[config.mk]
export PLATFORM = asap7
export DESIGN_NAME = led_pattern_gen
export DESIGN_NICKNAME = d
export VERILOG_FILES = /design/src/rtl/led_pkg.sv /design/src/rtl/led_step_timer.sv /design/src/rtl/led_pattern_gen.sv
export SDC_FILE = /design/constraint.sdc
export NUM_CORES = 1
export LEC_CHECK = 0
export ABC_AREA = 1
export ABC_CLOCK_PERIOD_IN_PS = 370
export BUFFER_PORTS_ARGS = -buffer_cell BUFx2_ASAP7_75t_R
export CAP_MARGIN = 20
export CORE_UTILIZATION = 35
export CORNER = TC
export DETAILED_ROUTE_END_ITERATION = 12
export PLACE_DENSITY_LB_ADDON = 0.25
export SYNTH_ARGS = -nofsm -noshare
export SYNTH_HDL_FRONTEND = slang
export SYNTH_SLANG_ARGS = --single-unit
[constraint.sdc]
# times in ps, capacitances in fF
create_clock -name clk -period 370 [get_ports clk]
set_clock_uncertainty 5 [all_clocks]
set_input_delay 37 -clock clk [delete_from_list [all_inputs] [get_ports clk]]
set_output_delay 37 -clock clk [all_outputs]
set_load 1 [all_outputs]
[src/rtl/led_pkg.sv]
// ---------------------------------------------------------------------------
// led_pkg
// Shared definitions for the LED pattern engine.
//   MODE_ROL/ROR/PING/BLINK : 2-bit mode encodings seen on mode_i/mode_o
//   PWM_W                   : width of the PWM counter and brightness value
//   dir_e                   : ping-pong travel direction
// ---------------------------------------------------------------------------
package led_pkg;

  localparam logic [1:0] MODE_ROL   = 2'd0;
  localparam logic [1:0] MODE_ROR   = 2'd1;
  localparam logic [1:0] MODE_PING  = 2'd2;
  localparam logic [1:0] MODE_BLINK = 2'd3;

  localparam int PWM_W = 4;

  typedef enum logic {
    DIR_UP   = 1'b0,
    DIR_DOWN = 1'b1
  } dir_e;

endpackage

[src/rtl/led_step_timer.sv]
// ---------------------------------------------------------------------------
// led_step_timer
// Prescaler that produces one tick every CNT_MAX clocks while not paused.
//   clk     : system clock
//   rst     : synchronous active-high reset
//   pause_i : high holds the count and suppresses the tick
//   tick_o  : high for the cycle in which the count sits at CNT_MAX-1
//             and pause_i is low
// ---------------------------------------------------------------------------
module led_step_timer #(
  parameter int CNT_MAX = 13_500_000
) (
  input  logic clk,
  input  logic rst,
  input  logic pause_i,
  output logic tick_o
);
  import led_pkg::*;

  localparam int CNT_W = $clog2(CNT_MAX);

  logic [CNT_W-1:0] cnt_q;
  logic [CNT_W-1:0] cnt_d;
  logic             at_max_s;

  assign at_max_s = (cnt_q == CNT_W'(CNT_MAX - 1));
  // Combinational on purpose: the top registers the consequence of the tick.
  assign tick_o   = at_max_s && !pause_i;

  // Next count: hold while paused, wrap at the last count.
  always_comb begin
    cnt_d = cnt_q;
    if (pause_i) begin
      cnt_d = cnt_q;
    end else if (at_max_s) begin
      cnt_d = '0;
    end else begin
      cnt_d = cnt_q + CNT_W'(1);
    end
  end

  // Count register.
  always_ff @(posedge clk) begin
    if (rst) begin
      cnt_q <= '0;
    end else begin
      cnt_q <= cnt_d;
    end
  end

endmodule

[src/rtl/led_pattern_gen.sv]
// ---------------------------------------------------------------------------
// led_pattern_gen
// LED pattern engine: advances an LED_NUM-wide pattern once every CNT_MAX
// clocks in one of four modes (rotate left, rotate right, ping-pong,
// blink-all). A requested mode change takes effect at the next step by
// loading that mode's seed pattern.
//   clk          : system clock
//   rst          : synchronous active-high reset
//   mode_i       : requested mode (sampled only at a step)
//   pause_i      : freezes the step timer and pattern
//   brightness_i : PWM duty 0..15 (only when LED_PWM_EN is defined)
//   led          : LED drive, 1 = on
//   step_o       : one-cycle pulse on each pattern update
//   mode_o       : mode currently in effect
// Build option: define LED_PWM_EN to add the 16-step PWM dimmer; led is
// then registered and lags the pattern by one clock.
// ---------------------------------------------------------------------------
module led_pattern_gen #(
  parameter int LED_NUM = 8,
  parameter int CNT_MAX = 13_500_000
) (
  input  logic               clk,
  input  logic               rst,
  input  logic [1:0]         mode_i,
  input  logic               pause_i,
`ifdef LED_PWM_EN
  input  logic [3:0]         brightness_i,
`endif
  output logic [LED_NUM-1:0] led,
  output logic               step_o,
  output logic [1:0]         mode_o
);
  import led_pkg::*;

  localparam logic [LED_NUM-1:0] SEED_LSB = LED_NUM'(1);
  localparam logic [LED_NUM-1:0] SEED_MSB = LED_NUM'(1) << (LED_NUM - 1);
  localparam logic [LED_NUM-1:0] ALL_ON   = {LED_NUM{1'b1}};

  logic               tick_s;
  logic [LED_NUM-1:0] pat_q,  pat_d;
  logic [1:0]         mode_q, mode_d;
  dir_e               dir_q,  dir_d;
  logic               step_q;
  logic [LED_NUM-1:0] rol_s, ror_s;

  led_step_timer #(
    .CNT_MAX (CNT_MAX)
  ) u_timer (
    .clk     (clk),
    .rst     (rst),
    .pause_i (pause_i),
    .tick_o  (tick_s)
  );

  // Rotations written with modular indexing so LED_NUM = 1 degenerates to a hold.
  always_comb begin
    rol_s = '0;
    ror_s = '0;
    for (int i = 0; i < LED_NUM; i++) begin
      rol_s[i] = pat_q[(i + LED_NUM - 1) % LED_NUM];
      ror_s[i] = pat_q[(i + 1) % LED_NUM];
    end
  end

  // Next pattern/mode/direction: seed on a mode change, otherwise advance.
  always_comb begin
    pat_d  = pat_q;
    mode_d = mode_q;
    dir_d  = dir_q;
    if (!tick_s) begin
      pat_d = pat_q;
    end else if (mode_i != mode_q) begin
      mode_d = mode_i;
      dir_d  = DIR_UP;
      case (mode_i)
        MODE_ROL:   pat_d = SEED_LSB;
        MODE_ROR:   pat_d = SEED_MSB;
        MODE_PING:  pat_d = SEED_LSB;
        MODE_BLINK: pat_d = ALL_ON;
        default:    pat_d = SEED_LSB;
      endcase
    end else begin
      case (mode_q)
        MODE_ROL:   pat_d = rol_s;
        MODE_ROR:   pat_d = ror_s;
        MODE_PING: begin
          // Turn around at either end so no end LED is shown twice in a row.
          if (LED_NUM == 1) begin
            pat_d = pat_q;
          end else if (dir_q == DIR_UP) begin
            if (pat_q[LED_NUM-1]) begin
              pat_d = pat_q >> 1;
              dir_d = DIR_DOWN;
            end else begin
              pat_d = pat_q << 1;
            end
          end else begin
            if (pat_q[0]) begin
              pat_d = pat_q << 1;
              dir_d = DIR_UP;
            end else begin
              pat_d = pat_q >> 1;
            end
          end
        end
        MODE_BLINK: pat_d = ~pat_q;
        default:    pat_d = SEED_LSB;
      endcase
    end
  end

  // Pattern, mode, direction and step strobe registers.
  always_ff @(posedge clk) begin
    if (rst) begin
      pat_q  <= SEED_LSB;
      mode_q <= MODE_ROL;
      dir_q  <= DIR_UP;
      step_q <= 1'b0;
    end else begin
      pat_q  <= pat_d;
      mode_q <= mode_d;
      dir_q  <= dir_d;
      step_q <= tick_s;
    end
  end

  assign step_o = step_q;
  assign mode_o = mode_q;

`ifdef LED_PWM_EN
  logic [PWM_W-1:0]   pwm_cnt_q;
  logic [PWM_W-1:0]   duty_q;
  logic [LED_NUM-1:0] led_q;

  // PWM stage: duty is latched only at the frame end so a frame never glitches.
  always_ff @(posedge clk) begin
    if (rst) begin
      pwm_cnt_q <= '0;
      duty_q    <= {PWM_W{1'b1}};
      led_q     <= SEED_LSB;
    end else begin
      pwm_cnt_q <= pwm_cnt_q + PWM_W'(1);
      if (pwm_cnt_q == {PWM_W{1'b1}}) begin
        duty_q <= brightness_i;
      end else begin
        duty_q <= duty_q;
      end
      led_q <= pat_q & {LED_NUM{pwm_cnt_q < duty_q}};
    end
  end

  assign led = led_q;
`else
  assign led = pat_q;
`endif

endmodule

# [Word level (Yosys, flattened, before mapping)]
# Cells that the tools add are included.
[word_totals] reg_bits=36 memories=0 ramBits=0 word_cells=35 output_inout_bits=11 latchBits=0 mem_bits_ro=0 input_bits=5
[op_classes] mul=0 mux=12 bitwise=1 n_addsub=1 n_reduce_logical=8 n_div=0 n_eq_ne=8 order_cmp=0 n_shift=0
[op_table] cell="2-to-1 mux 8 bit" n=4
[op_table] cell="one-hot mux 8 bit (4 select lines)" n=1
[op_table] cell="adder 24 x 1 -> 24 bit (second input constant)" n=1
[op_table] cell="== test 24 bit (second input constant)" n=1
[op_table] cell="2-to-1 mux 24 bit" n=1
[op_table] cell="one-hot mux 8 bit (3 select lines)" n=1
[op_table] cell="== test 2 bit (second input constant)" n=4
[op_table] cell="NOT 8 bit" n=1
[op_table] cell="2-to-1 mux 1 bit" n=5
[op_table] cell="== test 2 x 1 -> 1 bit (second input constant)" n=2
[op_table] cell="logical NOT 2 bit" n=2
[op_table] cell="AND reduction 2 bit" n=2
[op_table] cell="!= test 2 bit" n=1
[op_table] cell="nonzero test 2 bit" n=1
[op_table] cell="OR reduction 2 bit" n=1
[op_table] cell="logical AND 1 bit" n=1
[op_table] cell="logical NOT 1 bit" n=1

# [Depth between registers and ports, before layout]
# Gate-level depths: netlist (run 1).
[logic_depth] word_depth=4 mapped_depth=8 ltp_nobuf=8

# [Hierarchy]
# From an unflattened synthesis (run 1), not the netlist that was laid out.
[hier_totals] hier_cells=338 hier_area_um2=41.684
[by_module_without_submodules] module="led_step_timer" n_inst=1 cells_per_inst=214 area_per_inst_um2=26.871 seq_area_each_um2=6.998
[by_module_without_submodules] module="led_pattern_gen" n_inst=1 cells_per_inst=124 area_per_inst_um2=14.813 seq_area_each_um2=3.499

# [Least setup slack after synthesis (run 1)]
# Ideal clock, no wire load.
[synth_timing] path_type="register -> register" start="reg u_timer.cnt_q[0]" end="reg pat_q[0], in the netlist led[0]" setup_ps=20.3 required_time_ps=344.7 period_less_slack_ps=262.7 slack_ps=107.3 stages_incl_launch_ff=9 arrival_time_ps=237.4 cell_sequence="DFFHQNx1 NOR2x2 NAND2x2 NOR2x2 NAND2x2 NOR2x2 BUFx6f OA21x2 NAND2x2"
[synth_between] elab_chain_cells=2
[synth_rtl] item="start: declaration" line_no="led_step_timer.sv:22" rtl="logic [CNT_W-1:0] cnt_q;"
[synth_rtl] item="start signal: assignment" line_no="led_step_timer.sv:47" rtl="cnt_q <= cnt_d;"
[synth_rtl] item="== test 24 bit" line_no="led_step_timer.sv:26" rtl="assign at_max_s = (cnt_q == CNT_W'(CNT_MAX - 1));"
[synth_rtl] item="logical AND 1 bit" line_no="led_step_timer.sv:28" rtl="assign tick_o = at_max_s && !pause_i;"
[synth_rtl] item="end signal: assignment" line_no="led_pattern_gen.sv:120" rtl="pat_q <= pat_d;"
[synth_rtl] item="end: declaration" line_no="led_pattern_gen.sv:40" rtl="logic [LED_NUM-1:0] pat_q, pat_d;"
# Every way passes these cells.
# A chain may end at the register's enable or synchronous reset.

# [Final worst setup path (run 1)]
[layout_timing] start="reg u_timer.cnt_q[0]" end="reg pat_q[2], in the netlist led[2]"
# Same word-level chain as after synthesis.

==> results of run 1 <==
==> worst paths after layout <==
check,to,cells after the start,from,slack (ps)
hold / removal,mode_o[0],3,mode_i[0],4
setup / recovery,led[2],7,u_timer.cnt_q[0],84
setup reg to reg,led[2],7,u_timer.cnt_q[0],84
hold reg to reg,u_timer.cnt_q[17],1,u_timer.cnt_q[17],58
==> power breakdown <==
group          switching [mW]  leakage, nW  internal [mW]  total (mW)
Clock                  0.0372        0.614         0.0239      0.0611
Combinational         0.00741         24.1        0.00369      0.0111
Sequential           0.000661         7.88          0.115       0.115
==> cell usage after synthesis, drive strengths merged <==
library cell | n | area (um^2)
AND2 | 9 | 0.787
AND3 | 11 | 0.962
AND4 | 2 | 0.204
AO21 | 9 | 0.787
AOI21 | 18 | 2.10
AOI211 | 7 | 1.22
AOI22 | 1 | 0.146
BUF | 8 | 0.758
DFFHQN | 36 | 10.5
INV | 38 | 1.72
NAND2 | 56 | 5.13
NAND3 | 4 | 0.642
NOR2 | 56 | 5.13
NOR3 | 9 | 1.44
OA21 | 6 | 0.612
OA211 | 1 | 0.117
OAI21 | 20 | 2.33
OAI22 | 4 | 0.583
OR2 | 4 | 0.350
OR3 | 3 | 0.262
XNOR2 | 1 | 0.160
XOR2 | 4 | 0.642
==> worst max-delay path, cell delays in order (launching register included) <==
cell      delay, ps
DFFHQNx1         71
NOR2x2           24
NAND2x2          23
NOR2x2           26
NAND2x2          29
NOR2x2           34
AND2x2           45
AOI21x1          14
==> metrics by stage <==
step	utilization (%)	worst slack, ps	cells	cell area [um^2]
2_1_floorplan	-	107	307	36.6
3_3_place_gp	38.7	88.3	390	39.3
3_5_place_dp	38.7	82.8	390	39.3
4_1_cts	39.4	81.2	399	40.0
5_1_grt	39.4	68.7	399	40.0
6_report	39.4	84.5	399	40.0
==> state kept, by name, indices dropped and copies added, names as in the netlist <==
register       flops
dir_q              1
led                8
mode_o             2
step_o             1
u_timer.cnt_q     24
==> per-layer routing <==
metal | up-vias | global-route usage (%) | share of wire [%]
M7 | - | 0 | 0
M6 | 0 | 0 | 0
M5 | 0 | 1.27 | 1.9
M4 | 14 | 1.23 | 5.9
M3 | 82 | 10.4 | 45
M2 | 1284 | 14.2 | 46
M1 | 1018 | - | -
==> what timing repair did <==
item / CTS / global route
setup buffers: 0 / 0
hold buffers: 1 / 0
hold endpoints to repair: 2 / 0
gates resized for setup: 0 / 0
==> logic make-up after synthesis <==
kind of cell	after synthesis	share of synthesized area, %
AO/OA/AOI/OAI	66	21.6
XOR/XNOR	5	2.19
buffers and inverters	46	6.77
flip-flops	36	28.7
AND/OR/NAND/NOR	154	40.8
==> final cells by class <==
type                    instances  area [um^2]
fillers                       536         61.5
multi-input cells             225         23.6
inverters                      38         1.72
repair buffers                 18         1.34
flip-flops and latches         36         10.5
well taps                      74         2.16
clock buffers                   8        0.627
==> key figures, run 1 <==
Status
  – Status: completed

Die
  – Core ar.: 101 um^2
  – Die Span Y: 12.2 um
  – Die Width: 12.2 um
  – Starting Density: 36.1%
  – Die ar.: about 150 um^2
  – Row Count: 37
  – I/O pins: 16

Power
  – PwrDens: 4700 nW/um^2
  – Leakage: 32.6 nW
  – VDD IR max: 1330 uV
  – Total power: about 190 uW

Global routing
  – Vias in the first global route: 2,383
  – Pin count of the biggest net entering global routing: 17
  – GRT Resource Usage Total: 5.58%
  – Overflow after GRT: 0
  – First-pass GRT wire length: 1090 um

Worst setup path
  – Worst Path Arrival: 320 ps
  – CP max FO: 11
  – Worst endpoint required time: 404 ps
  – CP startpoint kind: flop
  – Worst setup path class: flop to flop
  – Critical Path Sink Type: flop

Drt
  – DR WL M3: 291 um
  – M4 wire length: 38 um
  – DR iter-0 viols: 24
  – Vias/cell: roughly 6
  – Post-DR wirelength/cell: 1.60 um
  – DRC: 0
  – DRT Pass-1 Iters: 2
  – M2 WL: 297 um
  – Via count: 2,398
  – Final antenna-violating net count: 0
  – Final WL: between 600 and 700 um

Final layout
  – Area Growth Syn to Fin: 9.20%
  – Most frequent cells in the layout: NOR2x1 (52), NAND2x1 (52), DFFHQNx1 (36), INVx1 (35), BUFx2 (23)
  – Fin nets: ~330
  – Share of layout cells above drive strength 1: 19.1%
  – # diodes: 0

Placed design
  – Final GP Congestion: 0.521
  – Input/output buffers: 15
  – DP HPWL: 511 um

Clocking
  – Worst-path clk slew: 33 ps
  – Clock sink count: 36
  – H-tree depth: 2
  – Deepest clock path buffer count: 2
  – CTS tree: built
  – TritonCTS buffer count: 5
  – Worst-Skew Late Latency: 52 ps
  – Clock root buffer master: BUFx2

Timing
  – Final hold vios: 0
  – RSZ-0062 raised after global routing: false
  – Slew Limit Headroom: 68.5%
  – Final cycle utilization of the critical path: 77.2%
  – Final slew viol count: 0
  – Peak Freq: 3500 MHz
  – Minimum clock period: 286 ps
  – Min Hold Slack: about 4.4 ps
  – # setup viols final: 0
  – Setup TNS after final layout: 0 ps
  – Worst-Margin Slew: 101 ps

Logic synthesis
  – Synth cell types: 28
  – Synth Net Count: ~310
  – Cells after Synth: between 300 and 400
  – Syn Area/Cell: 0.119 um^2
  – Ys Warns: 1
  – Flops & latches, synth: 36
  – Seq/Total Area, Yosys: between 20% and 30%
  – Netlist Area Pre-Place: 36.6 um^2

Worst hold path
  – Hold Path Class: input pin to flop

Flow run
  – Max_cap viols: 0
No activity file was read; power rests on OpenSTA's default activity.
==> inputs of run 2 (changes only) <==
--- a/config.mk
+++ b/config.mk
@@ -6,7 +6,7 @@
 export NUM_CORES = 1
 export LEC_CHECK = 0
 export ABC_AREA = 1
-export ABC_CLOCK_PERIOD_IN_PS = 370
+export ABC_CLOCK_PERIOD_IN_PS = 250
 export BUFFER_PORTS_ARGS = -buffer_cell BUFx2_ASAP7_75t_R
 export CAP_MARGIN = 20
 export CORE_UTILIZATION = 35
==> constraint.sdc (replaced) <==
# times in ps, capacitances in fF
create_clock -name clk -period 250 [get_ports clk]
set_clock_uncertainty 5 [all_clocks]
set_input_delay 25 -clock clk [delete_from_list [all_inputs] [get_ports clk]]
set_output_delay 25 -clock clk [all_outputs]
set_load 1 [all_outputs]
==> run 2 against run 1 <==
Effect of this change: global-route usage increased by 0.32 points; clock-buffer cell count unchanged; non-clock buffer count is 49 higher; sequential share of layout area shrank 2.8 points; sequential power rose by 49%; critical path type unchanged; largest cell class unchanged; highest routed layer unchanged.
==> key figures, run 2 (synthesis results as in run 1) <==
Power
  – VDD IR max: 2260 uV (was 1330 uV)
  – Leakage: 42.9 nW (was 32.6 nW)
  – PwrDens: 6280 nW/um^2 (was 4700 nW/um^2)

Worst setup path
  – Critical-path cell list: NOR2x2 -> NAND2x1 -> NOR2x2 -> NAND2x2 -> OAI21x1 -> INVx2 -> AND3x1 (was NOR2x2 -> NAND2x2 -> NOR2x2 -> NAND2x2 -> NOR2x2 -> AND2x2 -> AOI21x1)
  – Worst path slowest cell: DFFHQNx1 (unchanged)
  – Worst setup path start: u_timer.cnt_q[4] (was u_timer.cnt_q[0])
  – Worst endpoint required time: 286 ps (was 404 ps)
  – Critical Path Sink Type: flop (unchanged)
  – CP max FO: 6 (was 11)
  – Worst setup path class: flop to flop (unchanged)
  – CP startpoint kind: flop (unchanged)
  – Worst Path Arrival: 282 ps (was 320 ps)
  – R2R Setup Slk: 4 ps (was 84 ps)
  – Reg-to-reg critical path startpoint: u_timer.cnt_q[4] (was u_timer.cnt_q[0])
  – CP most frequent cell: NOR2x2 (unchanged)
  – CP peak stage delay: 68 ps (was 71 ps)

Die
  – Core ar.: 101 um^2 (unchanged)
  – Starting Density: 36.1% (unchanged)
  – Row Count: 37 (unchanged)
  – Die Span Y: 12.2 um (unchanged)
  – Die ar.: 149 um^2 (unchanged)
  – I/O pins: 16 (unchanged)
  – Die Width: 12.2 um (unchanged)

Final layout
  – Multi-input logic area: 23.9 um^2 (was 23.6 um^2)
  – Commonest non-fill, non-tap cell in the layout: NOR2x1
  – Non-filler instance count after layout: 448 (was 399)
  – Fillers: 509 (was 536)
  – Max reg flops: 24 (unchanged)
  – Area Growth Syn to Fin: 22.2% (was 9.20%)
  – # diodes: 0 (unchanged)
  – Share of layout cells above drive strength 1: 31.3% (was 19.1%)
  – Register area: 10.5 um^2 (about the same)
  – Final instance area: 44.7 um^2 (was 40.0 um^2)
  – Fin nets: 378 (was 329)
  – Most frequent cells in the layout: NOR2x1 (51), NAND2x1 (50), BUFx3 (42), DFFHQNx1 (35), INVx1 (33) (was NOR2x1 (52), NAND2x1 (52), DFFHQNx1 (36), INVx1 (35), BUFx2 (23))
  – Reg with most FFs: u_timer.cnt_q (unchanged)
  – Finished Core Util: 44.1% (was 39.4%)

Timing
  – Worst-Margin Slew: 81.6 ps (was 101 ps)
  – RSZ-0062 raised after global routing: true (was false)
  – Peak Freq: 4060 MHz (was 3500 MHz)
  – Setup TNS after final layout: 0 ps (unchanged)
  – Slew Limit Headroom: 74.5% (was 68.5%)
  – Final hold vios: 0 (unchanged)
  – # setup viols final: 0 (unchanged)
  – Final slew viol count: 0 (unchanged)
  – Final cycle utilization of the critical path: 98.5% (was 77.2%)
  – Minimum clock period: 246 ps (was 286 ps)

Drt
  – Post-DR wirelength/cell: 1.53 um (was 1.60 um)
  – DRC: 0 (unchanged)
  – DR iter-0 viols: 22 (was 24)
  – Via count: 2,627 (was 2,398)
  – Vias/cell: 5.86 (was 6.01)
  – Final antenna-violating net count: 0 (unchanged)
  – Final WL: 687 um (was 640 um)
  – DRT Pass-1 Iters: 2 (unchanged)

Global routing
  – M3 Track Usage GR: 11.0% (was 10.4%)
  – Overflow after GRT: 0 (unchanged)
  – GRT busiest layer: M2 (unchanged)
  – Vias in the first global route: 2,456 (was 2,383)
  – GR M4 Demand/Resource: 1.55% (was 1.23%)
  – M2 usage: 14.8% (was 14.2%)
  – First-pass GRT wire length: 1150 um (was 1090 um)
  – GRT Resource Usage Total: 5.89% (was 5.58%)
  – Pin count of the biggest net entering global routing: 14 (was 17)

Status
  – Status: completed (unchanged)

Clocking
  – Worst-path clk slew: 33 ps (about the same)
  – Worst-Skew Late Latency: 52 ps (about the same)
  – Deepest clock path buffer count: 2 (unchanged)
  – H-tree depth: 2 (unchanged)
  – TritonCTS buffer count: 5 (unchanged)
  – Clock root buffer master: BUFx2 (unchanged)
  – CTS tree: built (unchanged)
  – Clock sink count: 36 (unchanged)

Placed design
  – Placed cells: 428 (was 390)
  – Placed Area: 42.8 um^2 (was 39.3 um^2)
  – Input/output buffers: 15 (unchanged)
  – Final GP Congestion: 0.556 (was 0.521)
  – DP HPWL: 563 um (was 511 um)

Worst hold path
  – Hold_sp: mode_i[1] (was mode_i[0])
  – Hold Path Class: input pin to flop (unchanged)

Flow run
  – Max_cap viols: 0 (unchanged)
## run 2: per-layer routing
metal	routed length [um]	up-vias
M5	11	0
M1	-	1116
M2	315	1403
M3	318	95
M7	0	-
M4	42	13
M6	0	0
## run 2: area by class of cell
cell class | count | area share [%]
Clock buffer | 8 | 1.40
Timing Repair Buffer | 67 | 13.0
Multi-Input combinational cell | 225 | 53.3
Tap cell | 74 | 4.82
Inverter | 38 | 3.91
Sequential cell | 36 | 23.5
## run 2: worst paths after layout
check                            to  cells after the start
setup / recovery  u_timer.cnt_q[13]                      7
hold / removal            mode_o[1]                      4
setup reg to reg  u_timer.cnt_q[13]                      7
hold reg to reg    u_timer.cnt_q[4]                      1
## run 2: what timing repair did
| item | in CTS | in global routing |
|---|---|---|
| gates resized for setup | 2 | 5 |
| endpoints found under the setup margin | 3 | 23 |
| gates cloned | 0 | 0 |
| setup buffers | 0 | 7 |
| hold buffers | 5 | 0 |
| pin swaps | 0 | 5 |
| hold endpoints to repair | 6 | 0 |
## run 2: worst max-delay path: cells and delay by family, from the launching register on
| kind | cells | cell delay (ps) |
|---|---|---|
| AND/OR/NAND/NOR | 5 | 113 |
| flip-flops | 1 | 68 |
| buffers and inverters | 1 | 27 |
| AO/OA/AOI/OAI | 1 | 20 |
## run 2: per-stage QoR
step                      power, mW  setup WS [ps]  hold WS [ps]
final                         0.281           3.67          6.40
after global routing          0.290          -5.53          2.02
after CTS                     0.283          0.677          4.70
after detailed placement      0.197         -0.710          46.2
after global placement        0.197         -0.502          46.7
after floorplan               0.191          -7.92          15.7
## run 2: report_power, final
part / total [mW] / switching (mW) / internal, mW
logic: 0.0205 / 0.0120 / 0.00851
clock network: 0.0895 / 0.0541 / 0.0354
registers: 0.171 / 0.000825 / 0.170
==> inputs of run 3 (changes only) <==
--- a/config.mk
+++ b/config.mk
@@ -8,11 +8,12 @@
 export ABC_AREA = 1
 export ABC_CLOCK_PERIOD_IN_PS = 250
 export BUFFER_PORTS_ARGS = -buffer_cell BUFx2_ASAP7_75t_R
-export CAP_MARGIN = 20
 export CORE_UTILIZATION = 35
 export CORNER = TC
 export DETAILED_ROUTE_END_ITERATION = 12
 export PLACE_DENSITY_LB_ADDON = 0.25
 export SYNTH_ARGS = -nofsm -noshare
 export SYNTH_HDL_FRONTEND = slang
+export SYNTH_HIERARCHICAL = 1
+export SYNTH_MINIMUM_KEEP_SIZE = 0
 export SYNTH_SLANG_ARGS = --single-unit
==> run 3 against run 2 <==
Effect of this change: flip-flop and latch count stayed put; register-to-register slack better by 2 ps; clock-buffer cell count unchanged; combinational power up 7%; critical path type unchanged; largest power group unchanged.
==> key figures, run 3 <==
Power
  – Clock power frac: 36.2% (was 31.9%)
  – Share of power burned in registers: 56.6% (was 60.8%)
  – Psw: 72.9 uW (was 67.0 uW)
  – Total power: 303 uW (was 281 uW)
  – Pint: 230 uW (was 214 uW)
  – VDD IR max: 1820 uV (was 2260 uV)
  – Combinational Power Share: 7.3% (about the same)
  – Leakage: 50.2 nW (was 42.9 nW)
  – PwrDens: 5970 nW/um^2 (was 6280 nW/um^2)
  – Sw Ratio: 24.1% (was 23.8%)

Logic synthesis
  – Syn Area/Cell: 0.123 um^2 (was 0.119 um^2)
  – Flops & latches, synth: 36 (unchanged)
  – Count leader, synth: NOR2x1
  – Yosys top cell area share: 25.2% (was 28.7%)
  – Seq/Total Area, Yosys: 25.2% (was 28.7%)
  – Synth area leader: DFFHQNx1 (unchanged)
  – Synth cell count leaders: NOR2x1 (53), NAND2x1 (45), INVx1 (42), DFFHQNx1 (36), AOI21x1 (27) (was NAND2x1 (52), NOR2x1 (52), DFFHQNx1 (36), INVx1 (35), OAI21x1 (20))
  – Synth Net Count: 343 (was 312)
  – Cells after Synth: 338 (was 307)
  – Top FF cell, synth: DFFHQNx1 (unchanged)
  – Share of flip-flops with an asynchronous set or reset: 0% (unchanged)
  – Netlist Area Pre-Place: 41.7 um^2 (was 36.6 um^2)
  – Synth cell types: 33 (was 28)
  – Ys Warns: 33 (was 1)
  – Largest cells by area after synthesis: DFFHQNx1 (25%), NOR2x1 (11%), NAND2x1 (9.4%), AOI21x1 (7.6%), OAI21x1 (5.9%) (was DFFHQNx1 (29%), NAND2x1 (12%), NOR2x1 (12%), OAI21x1 (6.4%), AOI21x1 (5.7%))

Die
  – Starting Density: 35.6% (was 36.1%)
  – Row Count: 40 (was 37)
  – Die Span Y: 12.9 um (was 12.2 um)
  – Core ar.: 117 um^2 (was 101 um^2)
  – I/O pins: 16 (unchanged)
  – Die Width: 12.9 um (was 12.2 um)
  – Die ar.: 167 um^2 (was 149 um^2)

Clocking
  – H-tree depth: 2 (unchanged)
  – CTS tree: built (unchanged)
  – Clock sink count: 36 (unchanged)
  – Worst-Skew Late Latency: 56 ps (was 52 ps)
  – Worst-path clk slew: 22 ps (was 33 ps)
  – Clock root buffer master: BUFx4 (was BUFx2)
  – Deepest clock path buffer count: 2 (unchanged)
  – TritonCTS buffer count: 5 (unchanged)

Timing
  – Peak Freq: 4090 MHz (was 4060 MHz)
  – # setup viols final: 0 (unchanged)
  – Minimum clock period: 244 ps (was 246 ps)
  – Final cycle utilization of the critical path: 97.8% (was 98.5%)
  – Final hold vios: 0 (unchanged)
  – Slew Limit Headroom: 76.2% (was 74.5%)
  – Final slew viol count: 0 (unchanged)
  – RSZ-0062 raised after global routing: true (unchanged)
  – Worst-Margin Slew: 76.3 ps (was 81.6 ps)

Final layout
  – Fin nets: 417 (was 378)
  – Commonest non-fill, non-tap cell in the layout: NOR2x1 (unchanged)
  – Max reg flops: 24 (unchanged)
  – Share of layout cells above drive strength 1: 35.6% (was 31.3%)
  – Register area: 10.5 um^2 (about the same)
  – Non-filler instance count after layout: 493 (was 448)
  – Area Growth Syn to Fin: 21.5% (was 22.2%)
  – Most frequent cells in the layout: NOR2x1 (52), BUFx3 (48), NAND2x1 (43), INVx1 (40), DFFHQNx1 (36) (was NOR2x1 (51), NAND2x1 (50), BUFx3 (42), DFFHQNx1 (35), INVx1 (33))
  – Multi-input logic area: 27.3 um^2 (was 23.9 um^2)
  – Fillers: 631 (was 509)
  – Reg with most FFs: u_timer/cnt_q (was u_timer.cnt_q)
  – # diodes: 0 (unchanged)

Worst hold path
  – Hold_sp: mode_i[0] (was mode_i[1])
  – Hold Path Class: input pin to flop (unchanged)

Placed design
  – Placed cells: 475 (was 428)
  – Final GP Congestion: 0.533 (was 0.556)
  – Input/output buffers: 15 (unchanged)
  – DP HPWL: 627 um (was 563 um)

Worst setup path
  – CP max FO: 6 (unchanged)
  – Worst endpoint required time: 299 ps (was 286 ps)
  – Worst Path Arrival: 293 ps (was 282 ps)
  – Reg-to-reg critical path startpoint: u_timer/cnt_q[0] (was u_timer.cnt_q[4])
  – Worst setup path start: u_timer/cnt_q[0] (was u_timer.cnt_q[4])
  – CP startpoint kind: flop (unchanged)
  – Worst path slowest cell: DFFHQNx1 (unchanged)
  – CP peak stage delay: 64 ps (was 68 ps)
  – Critical Path Sink Type: flop (unchanged)
  – Critical-path cell list: NOR2x2 -> NAND3x2 -> NOR2x1 -> AND2x2 -> INVx4 -> NOR2x2 -> AO32x1 -> AND2x2 (was NOR2x2 -> NAND2x1 -> NOR2x2 -> NAND2x2 -> OAI21x1 -> INVx2 -> AND3x1)
  – Worst setup path class: flop to flop (unchanged)

Drt
  – Via count: 2,822 (was 2,627)
  – DRT Pass-1 Iters: 2 (unchanged)
  – Final WL: 780 um (was 687 um)
  – DRC: 0 (unchanged)
  – Post-DR wirelength/cell: 1.58 um (was 1.53 um)
  – Vias/cell: 5.72 (was 5.86)
  – Final antenna-violating net count: 0 (unchanged)
  – DR iter-0 viols: 11 (was 22)

Global routing
  – Vias in the first global route: 2,792 (was 2,456)
  – Pin count of the biggest net entering global routing: 14 (unchanged)
  – Overflow after GRT: 0 (unchanged)
  – First-pass GRT wire length: 1310 um (was 1150 um)
  – GRT Resource Usage Total: 6.18% (was 5.89%)

Flow run
  – Max_cap viols: 0 (unchanged)

Status
  – Status: completed (unchanged)
run 3: cell count changes after synthesis, sizes merged, moves of 4 or more:
| cell | delta |
|---|---|
| INV | +14 |
| NOR2 | +11 |
| AOI21 | +9 |
| NAND2 | -9 |
| NOR3 | +9 |
| AOI211 | -7 |
| AO21 | +6 |
| OA21 | -5 |
| AND2 | +4 |
| NAND3 | +4 |
| OAI22 | -4 |
run 3: area by class of cell:
type                    count  area share (%)
flip-flops and latches     36            20.7
repair buffers             77            13.9
inverters                  52            5.32
multi-input cells         240            54.0
clock buffers               8            1.53
well taps                  80            4.60
run 3: metal layers:
layer | vias to the layer above | track usage [%] | wire length (um)
M1 | 1205 | - | -
M5 | 0 | 1.59 | 15
M4 | 15 | 1.49 | 31
M6 | 0 | 0 | 0
M2 | 1541 | 14.4 | 334
M3 | 61 | 12.6 | 398
M7 | - | 0 | 0
run 3: critical path, delay by kind of cell (launching register included):
kind / cells / cell delay (ps)
compound gates: 1 / 32
buf+inv: 1 / 15
flops: 1 / 64
simple gates: 6 / 124
run 3: path summary, 6_finish.rpt:
| kind | slack [ps] | endpoint | cells after the start |
|---|---|---|---|
| setup / recovery | 6 | dir_q | 8 |
| hold / removal | 9 | mode_o[0] | 3 |
| setup reg to reg | 6 | dir_q | 8 |
| hold reg to reg | 66 | u_timer/cnt_q[21] | 2 |
run 3: power by group through the flow:
stage	clock network [mW]	logic (mW)	registers, mW
6_report	0.109	0.0219	0.171
5_1_grt	0.118	0.0231	0.171
4_1_cts	0.113	0.0220	0.171
3_5_place_dp	0	0.0206	0.178
3_3_place_gp	0	0.0206	0.178
2_1_floorplan	0	0.0155	0.179
run 3: timing repair:
action | in CTS | in global routing
hold buffers | 3 | 0
setup buffers | 1 | 6
endpoints found under the hold margin | 3 | 0
gates resized for setup | 1 | 7
pin swaps | 0 | 5
setup endpoints to repair | 6 | 22
run 3: logic make-up after synthesis:
kind of cell | count (synthesis) | synth area share (%)
and+or+nand+nor | 166 | 44.9
AOI/OAI and AO/OA | 70 | 18.6
buffers and inverters | 62 | 9.65
xor gates and xnor gates | 4 | 1.61
DFF | 36 | 25.2
run 3: metrics by stage:
stage | worst slack, ps | TNS, ps | utilization [%] | cell area [um^2] | hold WS [ps]
after detailed placement | -3.44 | -10.2 | 41.6 | 48.7 | 53.8
after CTS | 1.20 | 0 | 42.5 | 49.8 | 7.39
after global routing | -3.02 | -19.8 | 43.2 | 50.7 | 6.29
after floorplan | -25.6 | -137 | - | 41.8 | 28.2
after global placement | -3.26 | -5.77 | 41.6 | 48.7 | 53.8
final | 5.57 | 0 | 43.2 | 50.7 | 8.83
